**config.mk**
```make
export PLATFORM = ihp-sg13g2
export DESIGN_NAME = imu_bias_cal
export DESIGN_NICKNAME = d
export VERILOG_FILES = /design/src/rtl/imu_pkg.sv /design/src/rtl/bias_axis.sv /design/src/rtl/imu_bias_cal.sv
export SDC_FILE = /design/constraint.sdc
export NUM_CORES = 1
export LEC_CHECK = 0
export BUFFER_PORTS_ARGS = -buffer_cell sg13g2_buf_2
export CORE_ASPECT_RATIO = 0.75
export CORE_MARGIN = 20
export CORE_UTILIZATION = 54
export DETAILED_ROUTE_END_ITERATION = 10
export MAX_ROUTING_LAYER = Metal4
export PLACE_DENSITY = 0.8
export SLEW_MARGIN = 20
export SYNTH_ARGS = -nofsm -noshare
export SYNTH_HDL_FRONTEND = slang
export SYNTH_HIERARCHICAL = 1
export SYNTH_SLANG_ARGS = --single-unit
```
**constraint.sdc**
```tcl
create_clock -name clk -period 1.8 [get_ports clk]
set_input_delay 0.09 -clock clk [delete_from_list [all_inputs] [get_ports clk]]
set_output_delay 0.09 -clock clk [all_outputs]
set_load 0.01 [all_outputs]
```
**src/rtl/imu_pkg.sv**
```systemverilog
// Shared IMU definitions: sample width, calibration state encoding and the
// 17-to-16 bit saturating narrow used by every corrected axis.
package imu_pkg;

    localparam int IMU_W = 16;

    typedef enum logic [0:0] {
        CAL = 1'b0,
        RUN = 1'b1
    } state_t;

    localparam logic signed [IMU_W-1:0] SAT_MAX = 16'sh7fff;
    localparam logic signed [IMU_W-1:0] SAT_MIN = 16'sh8000;

    // Overflow exists exactly when the two top bits of the 17-bit value differ.
    function automatic logic signed [IMU_W-1:0] sat16(input logic signed [IMU_W:0] v);
        logic signed [IMU_W-1:0] r;
        if (v[IMU_W] != v[IMU_W-1]) begin
            r = v[IMU_W] ? SAT_MIN : SAT_MAX;
        end else begin
            r = v[IMU_W-1:0];
        end
        return r;
    endfunction

endpackage

```
**src/rtl/bias_axis.sv**
```systemverilog
// One calibrated axis: sums 2^CAL_SAMPLES_LOG2 samples, latches their floored
// mean as the bias, and emits saturated (sample - bias) on request.
module bias_axis
    import imu_pkg::*;
#(
    parameter int CAL_SAMPLES_LOG2 = 6
) (
    input  logic                    clk,
    input  logic                    rst,
    input  logic                    acc_en,
    input  logic                    latch,
    input  logic                    clear,
    input  logic                    run_en,
    input  logic signed [IMU_W-1:0] sample,
    output logic signed [IMU_W-1:0] bias,
    output logic signed [IMU_W-1:0] corr
);

    localparam int ACC_W = IMU_W + CAL_SAMPLES_LOG2;

    logic signed [ACC_W-1:0] acc;
    logic signed [ACC_W-1:0] sum;
    logic signed [IMU_W:0]   diff;

    // Running sum including the current sample, and the 17-bit correction.
    always_comb begin
        sum  = acc + {{CAL_SAMPLES_LOG2{sample[IMU_W-1]}}, sample};
        diff = {sample[IMU_W-1], sample} - {bias[IMU_W-1], bias};
    end

    // Accumulator, bias latch and corrected-output register.
    always_ff @(posedge clk) begin
        if (rst) begin
            acc  <= '0;
            bias <= '0;
            corr <= '0;
        end else begin
            if (clear) begin
                acc <= '0;
            end else if (latch) begin
                // Dropping the low bits is the arithmetic shift: floor of the mean.
                bias <= sum[ACC_W-1:CAL_SAMPLES_LOG2];
                acc  <= '0;
            end else if (acc_en) begin
                acc <= sum;
            end
            if (run_en) begin
                corr <= sat16(diff);
            end
        end
    end

endmodule

```
**src/rtl/imu_bias_cal.sv**
```systemverilog
// Gyro zero-rate bias calibration and correction stage after the SPI driver.
// Optional macro ACCEL_CAL_EN also calibrates accel_x/accel_y (accel_z never).
module imu_bias_cal
    import imu_pkg::*;
#(
    parameter int CAL_SAMPLES_LOG2 = 6
) (
    input  logic                    clk,
    input  logic                    rst,
    input  logic                    in_valid,
    input  logic signed [IMU_W-1:0] in_accel_x,
    input  logic signed [IMU_W-1:0] in_accel_y,
    input  logic signed [IMU_W-1:0] in_accel_z,
    input  logic signed [IMU_W-1:0] in_gyro_x,
    input  logic signed [IMU_W-1:0] in_gyro_y,
    input  logic signed [IMU_W-1:0] in_gyro_z,
    input  logic                    recal,
    output logic                    out_valid,
    output logic signed [IMU_W-1:0] out_accel_x,
    output logic signed [IMU_W-1:0] out_accel_y,
    output logic signed [IMU_W-1:0] out_accel_z,
    output logic signed [IMU_W-1:0] out_gyro_x,
    output logic signed [IMU_W-1:0] out_gyro_y,
    output logic signed [IMU_W-1:0] out_gyro_z,
    output logic                    cal_done,
    output logic signed [IMU_W-1:0] bias_gx,
    output logic signed [IMU_W-1:0] bias_gy,
    output logic signed [IMU_W-1:0] bias_gz
`ifdef ACCEL_CAL_EN
    ,
    output logic signed [IMU_W-1:0] bias_ax,
    output logic signed [IMU_W-1:0] bias_ay
`endif
);

    localparam int CNT_W = CAL_SAMPLES_LOG2;
    localparam logic [CNT_W-1:0] CNT_LAST = {CNT_W{1'b1}};

    state_t           state;
    logic [CNT_W-1:0] cnt;
    logic             take;
    logic             last;
    logic             acc_en;
    logic             latch;
    logic             run_en;

    // A recal in the same cycle swallows the sample entirely.
    always_comb begin
        take = in_valid & ~recal;
        last = (cnt == CNT_LAST);
        if (state == CAL) begin
            acc_en = take & ~last;
            latch  = take & last;
            run_en = 1'b0;
        end else begin
            acc_en = 1'b0;
            latch  = 1'b0;
            run_en = take;
        end
    end

    // Calibration state machine, sample counter and status outputs.
    always_ff @(posedge clk) begin
        if (rst) begin
            state     <= CAL;
            cnt       <= '0;
            cal_done  <= 1'b0;
            out_valid <= 1'b0;
        end else begin
            out_valid <= run_en;
            if (recal) begin
                state    <= CAL;
                cnt      <= '0;
                cal_done <= 1'b0;
            end else if (in_valid && state == CAL) begin
                if (last) begin
                    state    <= RUN;
                    cnt      <= '0;
                    cal_done <= 1'b1;
                end else begin
                    cnt <= cnt + CNT_W'(1);
                end
            end
        end
    end

    bias_axis #(.CAL_SAMPLES_LOG2(CAL_SAMPLES_LOG2)) u_gx (
        .clk(clk), .rst(rst), .acc_en(acc_en), .latch(latch), .clear(recal),
        .run_en(run_en), .sample(in_gyro_x), .bias(bias_gx), .corr(out_gyro_x)
    );
    bias_axis #(.CAL_SAMPLES_LOG2(CAL_SAMPLES_LOG2)) u_gy (
        .clk(clk), .rst(rst), .acc_en(acc_en), .latch(latch), .clear(recal),
        .run_en(run_en), .sample(in_gyro_y), .bias(bias_gy), .corr(out_gyro_y)
    );
    bias_axis #(.CAL_SAMPLES_LOG2(CAL_SAMPLES_LOG2)) u_gz (
        .clk(clk), .rst(rst), .acc_en(acc_en), .latch(latch), .clear(recal),
        .run_en(run_en), .sample(in_gyro_z), .bias(bias_gz), .corr(out_gyro_z)
    );

`ifdef ACCEL_CAL_EN
    bias_axis #(.CAL_SAMPLES_LOG2(CAL_SAMPLES_LOG2)) u_ax (
        .clk(clk), .rst(rst), .acc_en(acc_en), .latch(latch), .clear(recal),
        .run_en(run_en), .sample(in_accel_x), .bias(bias_ax), .corr(out_accel_x)
    );
    bias_axis #(.CAL_SAMPLES_LOG2(CAL_SAMPLES_LOG2)) u_ay (
        .clk(clk), .rst(rst), .acc_en(acc_en), .latch(latch), .clear(recal),
        .run_en(run_en), .sample(in_accel_y), .bias(bias_ay), .corr(out_accel_y)
    );

    // accel_z carries gravity, so it is only re-timed.
    always_ff @(posedge clk) begin
        if (rst) begin
            out_accel_z <= '0;
        end else if (run_en) begin
            out_accel_z <= in_accel_z;
        end
    end
`else
    // Accel pass-through with the same one-cycle latency as the gyro path.
    always_ff @(posedge clk) begin
        if (rst) begin
            out_accel_x <= '0;
            out_accel_y <= '0;
            out_accel_z <= '0;
        end else if (run_en) begin
            out_accel_x <= in_accel_x;
            out_accel_y <= in_accel_y;
            out_accel_z <= in_accel_z;
        end
    end
`endif

endmodule
```
==> results of run 1 <==
==> metrics by stage <==
step | utilization [%] | setup TNS (ps) | setup slack [ps]
after floorplan | - | 0 | 10.7
after global placement | 64.4 | -75.2 | -14.6
after detailed placement | 64.4 | -2640 | -102
after CTS | 68.0 | -332 | -36.9
after global routing | 69.0 | -12260 | -269
final | 69.0 | -5610 | -144
==> final cells by class <==
type	count	area [um2]	area share (%)
Tie cell	218	1580	4.50
Inverter	67	365	1.04
Sequential cell	218	10700	30.5
Timing Repair Buffer	590	4980	14.2
Clock buffer	34	1430	4.08
Multi-Input combinational cell	1542	16100	45.7
==> where the power goes <==
group          switching [mW]  total [mW]  internal, mW
combinational           0.554       0.925         0.371
clock                    1.42        3.95          2.53
sequential             0.0307        6.64          6.61
total                    2.01        11.5          9.51
==> layout by cell type (no fill, tap or decap), types with 11 or more instances in the layout <==
cell / instances
nand3_1: 30
or3_1: 16
buf_1: 302
dfrbpq_2: 16
dfrbpq_1: 202
nor4_1: 18
a22oi_1: 39
buf_2: 273
or2_1: 13
xor2_1: 83
buf_8: 15
nor3_1: 60
a21o_1: 39
mux2_1: 54
a21oi_2: 47
buf_16: 29
nand3b_1: 20
nand2_1: 208
xnor2_1: 150
and3_1: 13
inv_1: 67
nand4_1: 13
nor2_2: 11
nor2_1: 186
tiehi: 218
a21oi_1: 98
and2_1: 35
nor2b_1: 99
o21ai_1: 184
nand2b_1: 73
a221oi_1: 30
==> worst reg2reg max path: stages (launching register included) <==
cell and delay (ps):
dfrbpq_2 190, nor2b_2 80, o21ai_1 130, a221oi_1 240, nor2_1 90, o21ai_1 150, buf_1 110, a21o_1 70
nand4_1 180, a221oi_1 250, a21oi_2 140, buf_8 120, a21oi_2 60
==> routing by layer <==
layer	wire, um	vias to the layer above
Metal5	0	-
Metal3	27400	628
Metal2	33600	7003
Metal1	-	7972
Metal4	3380	0
==> final timing paths <==
check | startpoint | to | slack (ps) | depth (start not counted)
hold / removal | in_accel_y[10] | out_accel_y[10] | 40 | 3
setup / recovery | u_gy/bias[1] | u_gy/corr[5] | -140 | 12
hold reg to reg | u_gz/corr[15] | u_gz/corr[15] | 300 | 2
setup reg to reg | u_gy/bias[1] | u_gy/corr[5] | -140 | 12
==> kinds of logic after synthesis <==
family          synth area share, %
simple gates                   24.7
compound gates                 16.0
xor+xnor                       12.0
flops                          37.8
buf+inv                        6.00
mux                            3.46
other cells                   0.103
==> timing repair <==
| action | in CTS | in global routing |
|---|---|---|
| setup buffers | 39 | 45 |
| resized for setup | 25 | 47 |
| hold endpoints to repair | 1 | 0 |
| pin swaps | 39 | 119 |
| hold buffers | 1 | 0 |
| endpoints found under the setup margin | 44 | 96 |
==> flow_results.org, run 1 <==
** CTS
- Buffers from clock root to sink, at most :: 3
- After clock tree synthesis, the clock-pin slew on the worst setup and hold paths is 30 ps.
- Cts bufs inserted :: 33
- Htree depth :: 2
- The clock drives 218 sinks.
- TritonCTS built the clock tree.
- The cell sitting at the root of the clock tree is a buf_8.
- Clock latency on the worst-skew pair, taken at its later pin, is 320 ps.

** GRT
- Grt Metal2 use :: 27.4%
- Vias in the first global route :: 15.5k
- Metal4 Usage GRT :: 0.404%
- The first global-routing pass estimated 98.8 mm of wire.
- Most crowded layer after global routing :: Metal2
- Overall Global Routing Usage :: 15.2%
- Global routing consumed, on the Metal3 layer, 17.3% of the routing resources.
- Largest net degree at the start of global routing :: 9
- Overall overflow remaining after global route :: 0
- Number of antenna violations at the first check in global routing :: 0

** Route
- Via density :: 5.85
- Dividing the detail-routed wire length by the instance count gives 24.1 um.
- Vias :: 15.6k
- Wire length after detailed routing :: 64.4 mm
- The detailed router finished its first iteration with 1049 violations.
- In this run the remaining antenna-violating nets after routing total 0.
- Drt drc :: 0
- Router iterations before antenna repair :: 5

** Final layout
- The largest registers in the layout are u_gx/acc x22, u_gy/acc x22, u_gz/acc x22.
- Counting the fill cells in the layout gives 2510.
- Post-layout nets :: 2770
- With fillers left out, the area of the finished cells amounts to 35100 um2.
- Layout overhead on the synthesized area :: 24.2%
- The repair_antennas step left the layout with diodes totalling 0.
- Share of final-layout standard cells stronger than drive strength 1 :: 15.6%
- Final non-filler cell total :: 2669

** Worst setup path
- Data arrival time of the worst path :: 2130 ps
- On the worst path, the slowest cell contributes a delay of 250 ps.
- The number of buffers and inverters on the critical path is 2.
- CP top delay family :: compound AO/OA/AOI/OAI gates
- On the critical path, the stage with the largest delay is an instance of a221oi_1.
- Cell chain of the critical path :: nor2b_2 -> o21ai_1 -> a221oi_1 -> nor2_1 -> o21ai_1 -> buf_1 -> a21o_1 -> nand4_1 -> a221oi_1 -> a21oi_2 -> buf_8 -> a21oi_2
- Required time worst endpoint :: 1990 ps
- Of all nets on the critical path, the largest fanout is 8.
- The worst setup path is of the reg -> reg kind.
- Crit end category :: register
- Critical Path Source Type :: register

** Synth
- Synthesis instantiated 33 different standard cells from the library.
- Primary FF master, synth :: dfrbpq_1
- Yosys reg bits :: 218
- Top cells by instance count after synthesis :: dfrbpq_1 (218), nand2_1 (209), nor2_1 (197), o21ai_1 (184), xnor2_1 (150)
- Count of synthesis-stage warnings from yosys :: 6
- Post-Syn Instances :: 1976
- Sorting the synthesized cells by area gives the leading types as dfrbpq_1 (38%), xnor2_1 (7.7%), o21ai_1 (5.9%).
- Proportion of synthesized chip area in sequential cells :: 37.8%
- Among all cell types in the netlist, the one instantiated most often is dfrbpq_1.
- Area of the mapped netlist :: 28300 um2
- Of the post-synthesis cell area, the dominant cell type holds 37.8%.
- The synthesized design spends more area on one cell type than any other, namely dfrbpq_1.
- Dividing the synthesized area by the synthesized cell count gives 14.3 um2.

** Place
- In this run, placement finished with an instance count of 2552.
- Post-Place Cell Area :: 32800 um2
- Port buffering added 245 buffers.
- Estimated wirelength of the detail-placed design :: 50.5 mm
- RD Place Congestion :: 0.718

** Power
- Overall power consumption after layout is estimated at 11.5 mW.
- In this run the static leakage power is 1190 nW.
- Worst vdd rail ir drop :: 7.16 mV
- Power density relative to cell area :: 328 nW/um2

** STA
- Clock Skew :: 17.0 ps
- Worst hold margin :: 43.3 ps
- Number of max-slew violations in the final report :: 0
- Slew Limit Headroom :: 87.1%
- For the pin with the worst max-slew slack, the measured transition is 325 ps.
- The number of endpoints with negative hold slack in the final report is 0.
- Setup violations remaining at the end of the flow were counted as 54.
- The number of max-fanout violations in the final report was 0.
- After layout, the minimum clock period comes to 1940 ps.
- Across all setup checks in the final design, the least slack found is -144 ps.
- Unrepaired setup endpoints after global routing :: yes
- The final critical path takes up 108% of the cycle.
- Fmax :: 0.514 GHz

** Die
- The die is 304 um wide.
- Number of primary I/O pins :: 246
- Number of well-tap cells placed :: 0
- Vertical extent of the die :: 238 um
- Area of the placeable core :: 50900 um2
- Initial core utilization :: 55.6%
- Number of rows in the core area :: 51
- Total die area :: 72500 um2

** Run status
- The checks that failed: negative setup slack.
- The flow ran to the end, but the final reports show violations.

** Flow run
- Max-cap violations in this run came to 0.

** Hold path
- Type of the worst min-delay path :: in -> reg
Power figures use the tool's default switching activity.
==> run 2, diff against run 1 <==
--- a/config.mk
+++ b/config.mk
@@ -5,13 +5,14 @@
 export SDC_FILE = /design/constraint.sdc
 export NUM_CORES = 1
 export LEC_CHECK = 0
+export ABC_AREA = 1
 export BUFFER_PORTS_ARGS = -buffer_cell sg13g2_buf_2
 export CORE_ASPECT_RATIO = 0.75
 export CORE_MARGIN = 20
-export CORE_UTILIZATION = 54
+export CORE_UTILIZATION = 52
 export DETAILED_ROUTE_END_ITERATION = 10
 export MAX_ROUTING_LAYER = Metal4
-export PLACE_DENSITY = 0.8
+export PLACE_DENSITY = 0.78
 export SLEW_MARGIN = 20
 export SYNTH_ARGS = -nofsm -noshare
 export SYNTH_HDL_FRONTEND = slang
==> run 2 against run 1 <==
  * Count of clock-buffer cells in the layout did not move
  * Critical path type unchanged
  * Die area fell by 8.1%
  * Worst setup slack got worse by 330 ps
  * Wire length rose by 6.0%
  * Sequential share of layout area rose by 0.88 points
  * The flow still finishes with violations (negative setup slack)
  * Combinational power rose by 23%
  * Synthesized cell count fell by 11%
  * Highest routed layer unchanged
  * Clock skew fell by 5.6 ps
  * Hold slack got worse by 23 ps
  * Final cell count rose by 1.2%
==> flow_results.org, run 2 <==
** Final layout
- Post-layout utilization of the core :: 73.4% (was 69.0%)
- Share of final-layout standard cells stronger than drive strength 1 :: 24.0% (was 15.6%)
- Final instance area :: 34100 um2 (was 35100 um2)
- Final non-filler cell total :: 2701 (was 2669)
- Commonest non-fill, non-tap cell in the layout :: buf_1 (unchanged)
- Most frequent cells in the layout :: buf_1 (411), buf_2 (285), o21ai_1 (235) (was buf_1 (302), buf_2 (273), tiehi (218))
- Layout overhead on the synthesized area :: 38.4% (was 24.2%)
- Largest regs: u_gx/acc x22, u_gy/acc x22, u_gz/acc x22 (unchanged).
- Post-layout nets :: 2802 (was 2770)
- The antenna diode count came to 0 (unchanged).

** Route
- Final antenna-violating net count :: 0 (unchanged)
- Router iterations before antenna repair :: 5 (unchanged)
- The wire length on Metal3 was 27.4 mm (about the same).
- Sum of routed wire segments on Metal2 :: 35.2 mm (was 33.6 mm)
- Wire length after detailed routing :: 68.2 mm (was 64.4 mm)
- Drt drc :: 0 (unchanged)
- Vias :: 15.4k (was 15.6k)
- Via density :: 5.69 (was 5.85)
- The routed length per placed instance came to 25.3 um (was 24.1 um).
- Number of DRC markers in iteration 0 :: 1128 (was 1049)
- The Metal4 wirelength from detailed routing was 5.64 mm (was 3.38 mm).

** Die
- Total die area :: 66600 um2 (was 72500 um2)
- Number of rows in the core area :: 49 (was 51)
- The core outline area is 46500 um2 (was 50900 um2).
- The horizontal die dimension is 291 um (was 304 um).
- Number of well-tap cells placed :: 0 (unchanged)
- Vertical extent of the die :: 229 um (was 238 um)
- Number of primary I/O pins :: 246 (unchanged)
- Initial core utilization :: 53.0% (was 55.6%)

** STA
- Unrepaired setup endpoints after global routing :: yes (unchanged)
- Clock Skew :: 11.4 ps (was 17.0 ps)
- The number of endpoints with negative hold slack in the final report came to 0 (unchanged).
- The ratio of final minimum period to clock period was 126% (was 108%).
- Fmax :: 0.440 GHz (was 0.514 GHz)
- Pin slew with the least headroom to its limit :: 366 ps (was 325 ps)
- Worst Setup Slack, final :: -471 ps (was -144 ps)
- The time the final worst path needs with I/O delays and setup is 2270 ps (was 1940 ps).
- The setup-violating endpoint count in the final report came to 105 (was 54).
- The max-slew headroom at the worst pin is 85.4% (was 87.1%).
- Setup TNS :: -33810 ps (was -5610 ps)
- Worst hold margin :: 20.6 ps (was 43.3 ps)
- Number of max-slew violations in the final report :: 0 (unchanged)
- The number of max-fanout violations in the final report is 0 (unchanged).

** Synth
- Count of unique library cells instantiated by Yosys :: 31 (was 33)
- Area of the mapped netlist :: 24600 um2 (was 28300 um2)
- Top cells by instance count after synthesis: o21ai_1 (235), dfrbpq_1 (218), nand2_1 (204), inv_1 (195), a21oi_1 (176) (was dfrbpq_1 (218), nand2_1 (209), nor2_1 (197), o21ai_1 (184), xnor2_1 (150)).
- Count leader, synth :: o21ai_1 (was dfrbpq_1)
- The number of warnings printed during yosys synthesis came to 6 (unchanged).
- Yosys top cell by area :: dfrbpq_1 (unchanged)
- Top post-synthesis cells by area: dfrbpq_1 (43%), o21ai_1 (8.6%), a21oi_1 (6.5%) (was dfrbpq_1 (38%), xnor2_1 (7.7%), o21ai_1 (5.9%)).
- Primary FF master, synth :: dfrbpq_1 (unchanged)
- Proportion of synthesized chip area in sequential cells :: 43.3% (was 37.8%)
- The post-synthesis instance total is 1756 (was 1976).
- The mean instance size in the synthesized netlist was 14.0 um2 (was 14.3 um2).
- Yosys reg bits :: 218 (unchanged)
- Post-synth top area share :: 43.3% (was 37.8%)

** Worst setup path
- Library cell contributing the largest single delay on the critical path :: dfrbpq_2 (was a221oi_1)
- Critical Path Source Type :: register (unchanged)
- Data arrival time of the worst path :: 2450 ps (was 2130 ps)
- The maximum fanout along the worst path was 3 (was 8).
- The largest stage delay on the critical path came to 190 ps (was 250 ps).
- The required time of the worst setup path is 1980 ps (was 1990 ps).
- The critical path buffer and inverter count came to 1 (was 2).
- The category of the worst setup path capture point is a register (unchanged).
- The most numerous cell type found on the critical path is nand2_2.
- The largest delay contributor family on the critical path was simple AND/OR/NAND/NOR gates (was compound AO/OA/AOI/OAI gates).
- Worst setup path class :: reg -> reg (unchanged)

** CTS
- The TritonCTS clock tree is done (unchanged).
- Clock latency of the later-clocked register in the worst-skew pair :: 300 ps (was 320 ps)
- Clock slew at the register clock pins of the worst setup and hold paths :: 30 ps (about the same)
- Buffers from clock root to sink, at most :: 3 (unchanged)
- Clock tree root driver cell :: buf_8 (unchanged)
- Htree depth :: 2 (unchanged)
- Cts bufs inserted :: 33 (unchanged)
- The clock sink total is 218 (unchanged).

** Place
- The area after detailed placement is 29700 um2 (was 32800 um2).
- The post-placement setup slack is -319 ps (was -102 ps).
- The number of cells in the design after placement came to 2405 (was 2552).
- Estimated wirelength of the detail-placed design :: 45.4 mm (was 50.5 mm)
- Input/output buffers :: 245 (unchanged)
- The routability congestion estimate from global placement was 0.738 (was 0.718).

** Power
- Power density relative to cell area :: 345 nW/um2 (was 328 nW/um2)
- The worst supply voltage drop on vdd was 9.32 mV (was 7.16 mV).
- The leakage power of the design is 1040 nW (was 1190 nW).
- Overall power of the completed layout :: 11.8 mW (was 11.5 mW)

** Run status
- Failing checks: negative setup slack (unchanged).
- Result of the run: finished, violations left (unchanged).

** GRT
- Overall Global Routing Usage :: 18.5% (was 15.2%)
- Overall overflow remaining after global route :: 0 (unchanged)
- The number of antenna violations at the first check in global routing came to 0 (unchanged).
- Vias in the first global route :: 15.3k (was 15.5k)
- The first-pass GRT wire length came to 106 mm (was 98.8 mm).
- The maximum number of pins on one net before global-route repair was 9 (unchanged).

** Hold path
- Type of the worst min-delay path :: in -> reg (unchanged)

** Flow run
- The number of maximum-capacitance constraint violations came to 0 (unchanged).
[run 2: cell types whose count changed in the layout (fill, tap and decap cells not counted), moves of 62 or more]
cell and change:
inv_1 +128, nor2_2 +118, buf_1 +109, xnor2_1 -87, nand2_2 +72, nor2_1 -71, nor2b_1 -62
[run 2: final timing paths]
kind / from / to / slack [ps] / cells after the start
max: u_gz/acc[0] / u_gz/acc[21] / -470 / 26
min: in_accel_y[10] / out_accel_y[10] / 20 / 3
max reg2reg: u_gz/acc[0] / u_gz/acc[21] / -470 / 26
min reg2reg: cnt[5] / cnt[5] / 290 / 2
[run 2: final cells by class]
class | count | area (um2)
multi-input combinational | 1263 | 12300
sequential | 218 | 10700
fill | 2058 | 12400
clock buffer | 34 | 1430
timing repair buffer | 770 | 7020
tie | 218 | 1580
inverter | 198 | 1080
[run 2: routing by layer]
metal,vias up,global-route usage [%],part of all wire (%)
Metal1,7496,-,-
Metal5,-,-,0
Metal2,7034,34.1,52
Metal4,0,2.27,8.3
Metal3,829,19.0,40
[run 2: repair_timing]
action | CTS | global route
hold buffers | 40 | 0
setup buffers | 352 | 54
pin swaps | 60 | 72
setup endpoints to repair | 89 | 140
hold endpoints to repair | 40 | 0
gates resized for setup | 53 | 103
[run 2: logic make-up (layout without fill, tap and decap cells)]
kind of cell    Yosys count  in the layout  share of synthesized area, %
other cells               4            218                         0.118
compound gates          447            447                          17.2
buf+inv                 271           1002                          8.14
simple gates            714            714                          25.2
xor+xnor                102            102                          6.01
flops                   218            218                          43.3
[run 2: tightest hold or removal path, cell delays in order]
cell and delay [ps]:
buf_2 50, o21ai_1 70, a21oi_2 40
[run 2: power breakdown]
group	internal [mW]	switching [mW]	total, mW
combinational	0.477	0.662	1.14
clock	2.53	1.44	3.98
sequential	6.62	0.0292	6.65
total	9.63	2.13	11.8
==> run 3, diff against run 2 <==
--- a/config.mk
+++ b/config.mk
@@ -12,7 +12,7 @@
 export CORE_UTILIZATION = 52
 export DETAILED_ROUTE_END_ITERATION = 10
 export MAX_ROUTING_LAYER = Metal4
-export PLACE_DENSITY = 0.78
+export PLACE_DENSITY = 0.77
 export SLEW_MARGIN = 20
 export SYNTH_ARGS = -nofsm -noshare
 export SYNTH_HDL_FRONTEND = slang
==> run 3 against run 2 <==
  * The flow still finishes with violations (negative setup slack)
  * Power rose by 0.39%
  * Die area did not move
  * Critical path depth rose by 2
  * Core utilization rose by 0.32 points
  * Hold slack improved by 3.0 ps
  * Clock skew fell by 2.1 ps
  * Sequential share of layout area fell by 0.14 points
  * Maximum frequency fell by 8.8%
  * Combinational power barely moved
  * Count of clock-buffer cells in the layout did not move
  * Critical endpoint is now u_gx/corr[1]
  * Highest routed layer unchanged
==> flow_results.org, run 3 (synthesis gave the netlist of run 2 again) <==
** Run status
- Result of the run: finished, violations left (unchanged).
- Failing checks :: negative setup slack (unchanged)

** Power
- Combinational share of power :: 9.7% (about the same)
- The overall power came to 11.8 mW (about the same).
- The internal portion of total power is 9.63 mW (about the same).
- The worst supply voltage drop on vdd came to 5.52 mV (was 9.32 mV).
- Power density relative to cell area :: 345 nW/um2 (about the same)
- The relative contribution of sequential cells to total power is 56.3% (was 56.5%).
- The leakage power of the design came to 1040 nW (about the same).
- Clock share of power :: 34.0% (was 33.8%)
- Switching share of total power :: 18.5% (was 18.1%)
- The net load switching power came to 2.18 mW (was 2.13 mW).

** GRT
- The first-pass GRT wire length is 105 mm (was 106 mm).
- Overall Global Routing Usage :: 18.3% (was 18.5%)
- Largest net degree at the start of global routing :: 9 (unchanged)
- Vias in the first global route :: 15.2k (was 15.3k)
- Overall overflow remaining after global route :: 0 (unchanged)
- The number of antenna violations at the first check in global routing came to 0 (unchanged).

** Route
- Router iterations before antenna repair :: 5 (unchanged)
- The total number of vias is 15.4k (about the same).
- The detailed-routing wirelength on Metal2 was 34.7 mm (was 35.2 mm).
- The Metal4 wirelength from detailed routing came to 5.18 mm (was 5.64 mm).
- Final antenna-violating net count :: 0 (unchanged)
- Via density :: 5.60 (was 5.69)
- Number of DRC markers in iteration 0 :: 1080 (was 1128)
- The wire length on Metal3 came to 28.8 mm (was 27.4 mm).
- Drt drc :: 0 (unchanged)
- Wire length after detailed routing :: 68.7 mm (was 68.2 mm)
- Routed length per instance :: 25.0 um (was 25.3 um)

** Worst setup path
- The maximum fanout along the worst path came to 2 (was 3).
- The worst setup path startpoint is u_gx/bias[1] (was u_gz/acc[0]).
- The master of the slowest instance on the critical path is dfrbpq_2 (unchanged).
- FF-to-FF Start :: u_gx/bias[1] (was u_gz/acc[0])
- The critical path buffer and inverter count is 23 (was 1).
- Library cell appearing most often on the critical path :: buf_1 (was nand2_2)
- Required time worst endpoint :: 1980 ps (about the same)
- Crit end category :: register (unchanged)
- Maximum cell stage delay along the critical path :: 190 ps (about the same)
- The critical path startpoint category is a register (unchanged).
- CP top delay family :: buffers and inverters (was simple AND/OR/NAND/NOR gates)
- Worst setup path class :: reg -> reg (unchanged)
- Data arrival time of the worst path :: 2670 ps (was 2450 ps)

** Final layout
- The final net count came to 2850 (was 2802).
- Largest regs: u_gx/acc x22, u_gy/acc x22, u_gz/acc x22 (unchanged).
- Most frequent cells in the layout: buf_1 (471), buf_2 (285), o21ai_1 (235) (was buf_1 (411), buf_2 (285), o21ai_1 (235)).
- The antenna diode count came to 0 (unchanged).
- Layout overhead on the synthesized area :: 39.0% (was 38.4%)
- Share of final-layout standard cells stronger than drive strength 1 :: 22.8% (was 24.0%)
- Final non-filler cell total :: 2749 (was 2701)
- Post-layout utilization of the core :: 73.7% (was 73.4%)
- The most frequent standard cell in the layout excluding fill and tap cells is buf_1 (unchanged).

** STA
- Pin slew with the least headroom to its limit :: 333 ps (was 366 ps)
- Worst Setup Slack, final :: -689 ps (was -471 ps)
- The setup-violating endpoint count in the final report was 116 (was 105).
- Setup TNS :: -37210 ps (was -33810 ps)
- The number of max-fanout violations in the final report is 0 (unchanged).
- The max-slew headroom at the worst pin was 86.7% (was 85.4%).
- The worst clock skew on the final layout was 9.31 ps (was 11.4 ps).
- Unrepaired setup endpoints after global routing :: yes (unchanged)
- Final Hold Violating Endpoints :: 0 (unchanged)
- Minimum period implied by the final worst setup slack :: 2490 ps (was 2270 ps)
- The number of max-slew violations in the final report came to 0 (unchanged).
- Fmax :: 0.402 GHz (was 0.440 GHz)
- The ratio of final minimum period to clock period was 138% (was 126%).

** Place
- Input/output buffers :: 245 (unchanged)
- The number of cells in the design after placement came to 2399 (was 2405).
- RD Place Congestion :: 0.737 (was 0.738)
- Estimated wirelength of the detail-placed design :: 45.9 mm (was 45.4 mm)

** Die
- Number of well-tap cells placed :: 0 (unchanged)
- The floorplan row count was 49 (unchanged).
- The initial core utilization came to 53.0% (unchanged).
- Total die area :: 66600 um2 (unchanged)
- The horizontal die dimension is 291 um (unchanged).
- Area of the placeable core :: 46500 um2 (unchanged)
- The height of the chip is 229 um (unchanged).
- Number of primary I/O pins :: 246 (unchanged)

** CTS
- The insertion delay to the later sink of the worst-skew pair is 310 ps (was 300 ps).
- The TritonCTS clock tree is done (unchanged).
- The deepest clock path buffer count is 3 (unchanged).
- Clock tree root driver cell :: buf_8 (unchanged)
- Clk sinks :: 218 (unchanged)
- Clock slew at the register clock pins of the worst setup and hold paths :: 30 ps (about the same)
- Cts bufs inserted :: 33 (unchanged)
- The number of H-tree levels is 2 (unchanged).

** Flow run
- Max_cap viols :: 0 (unchanged)

** Hold path
- Startpoint of the tightest hold check path :: in_accel_y[5] (was in_accel_y[10])
- Type of the worst min-delay path :: in -> reg (unchanged)
-- run 3: area by class of cell --
class	instances	area, um2
repair buffers	818	7240
multi-input cells	1263	12200
tie cells	218	1580
inverters	198	1080
fillers	2012	12200
clock buffers	34	1430
flip-flops and latches	218	10700
-- run 3: per-stage QoR --
stage | setup slack [ps] | hold slack (ps) | area (um2)
final | -689 | 23.6 | 34300
after global routing | -791 | 1.90 | 34300
after CTS | -307 | 2.42 | 34400
after detailed placement | -355 | 276 | 29600
after global placement | -281 | 273 | 29600
after floorplan | -211 | 146 | 26200
-- run 3: final timing paths --
kind | cells past startpoint | end | slack [ps]
max reg2reg | 28 | u_gx/corr[1] | -690
max | 28 | u_gx/corr[1] | -690
min reg2reg | 2 | cnt[5] | 280
min | 3 | out_accel_y[5] | 20
-- run 3: repair_timing --
item | CTS | global route
endpoints found under the hold margin | 33 | 0
setup endpoints to repair | 94 | 131
pin swaps | 54 | 97
hold buffers | 33 | 0
setup buffers | 356 | 102
resized for setup | 58 | 77
-- run 3: worst min-delay path, stage by stage --
cell and delay (ps):
buf_2 50, o21ai_1 80, a21oi_2 40
-- run 3: routing by layer --
| metal | global-route usage (%) | part of all wire, % | up-vias |
|---|---|---|---|
| Metal1 | - | - | 7580 |
| Metal2 | 33.5 | 51 | 7066 |
| Metal3 | 19.5 | 42 | 743 |
| Metal4 | 1.43 | 7.5 | 0 |
| Metal5 | - | 0 | - |
-- run 3: power by group through the flow --
stage                     clock network [mW]  registers [mW]  logic (mW)
final                                   4.02            6.65        1.14
after global routing                    4.21            6.65        1.25
after CTS                               4.00            6.65        1.05
after detailed placement                   0            6.71       0.879
after global placement                     0            6.70       0.853
after floorplan                            0            6.70       0.589
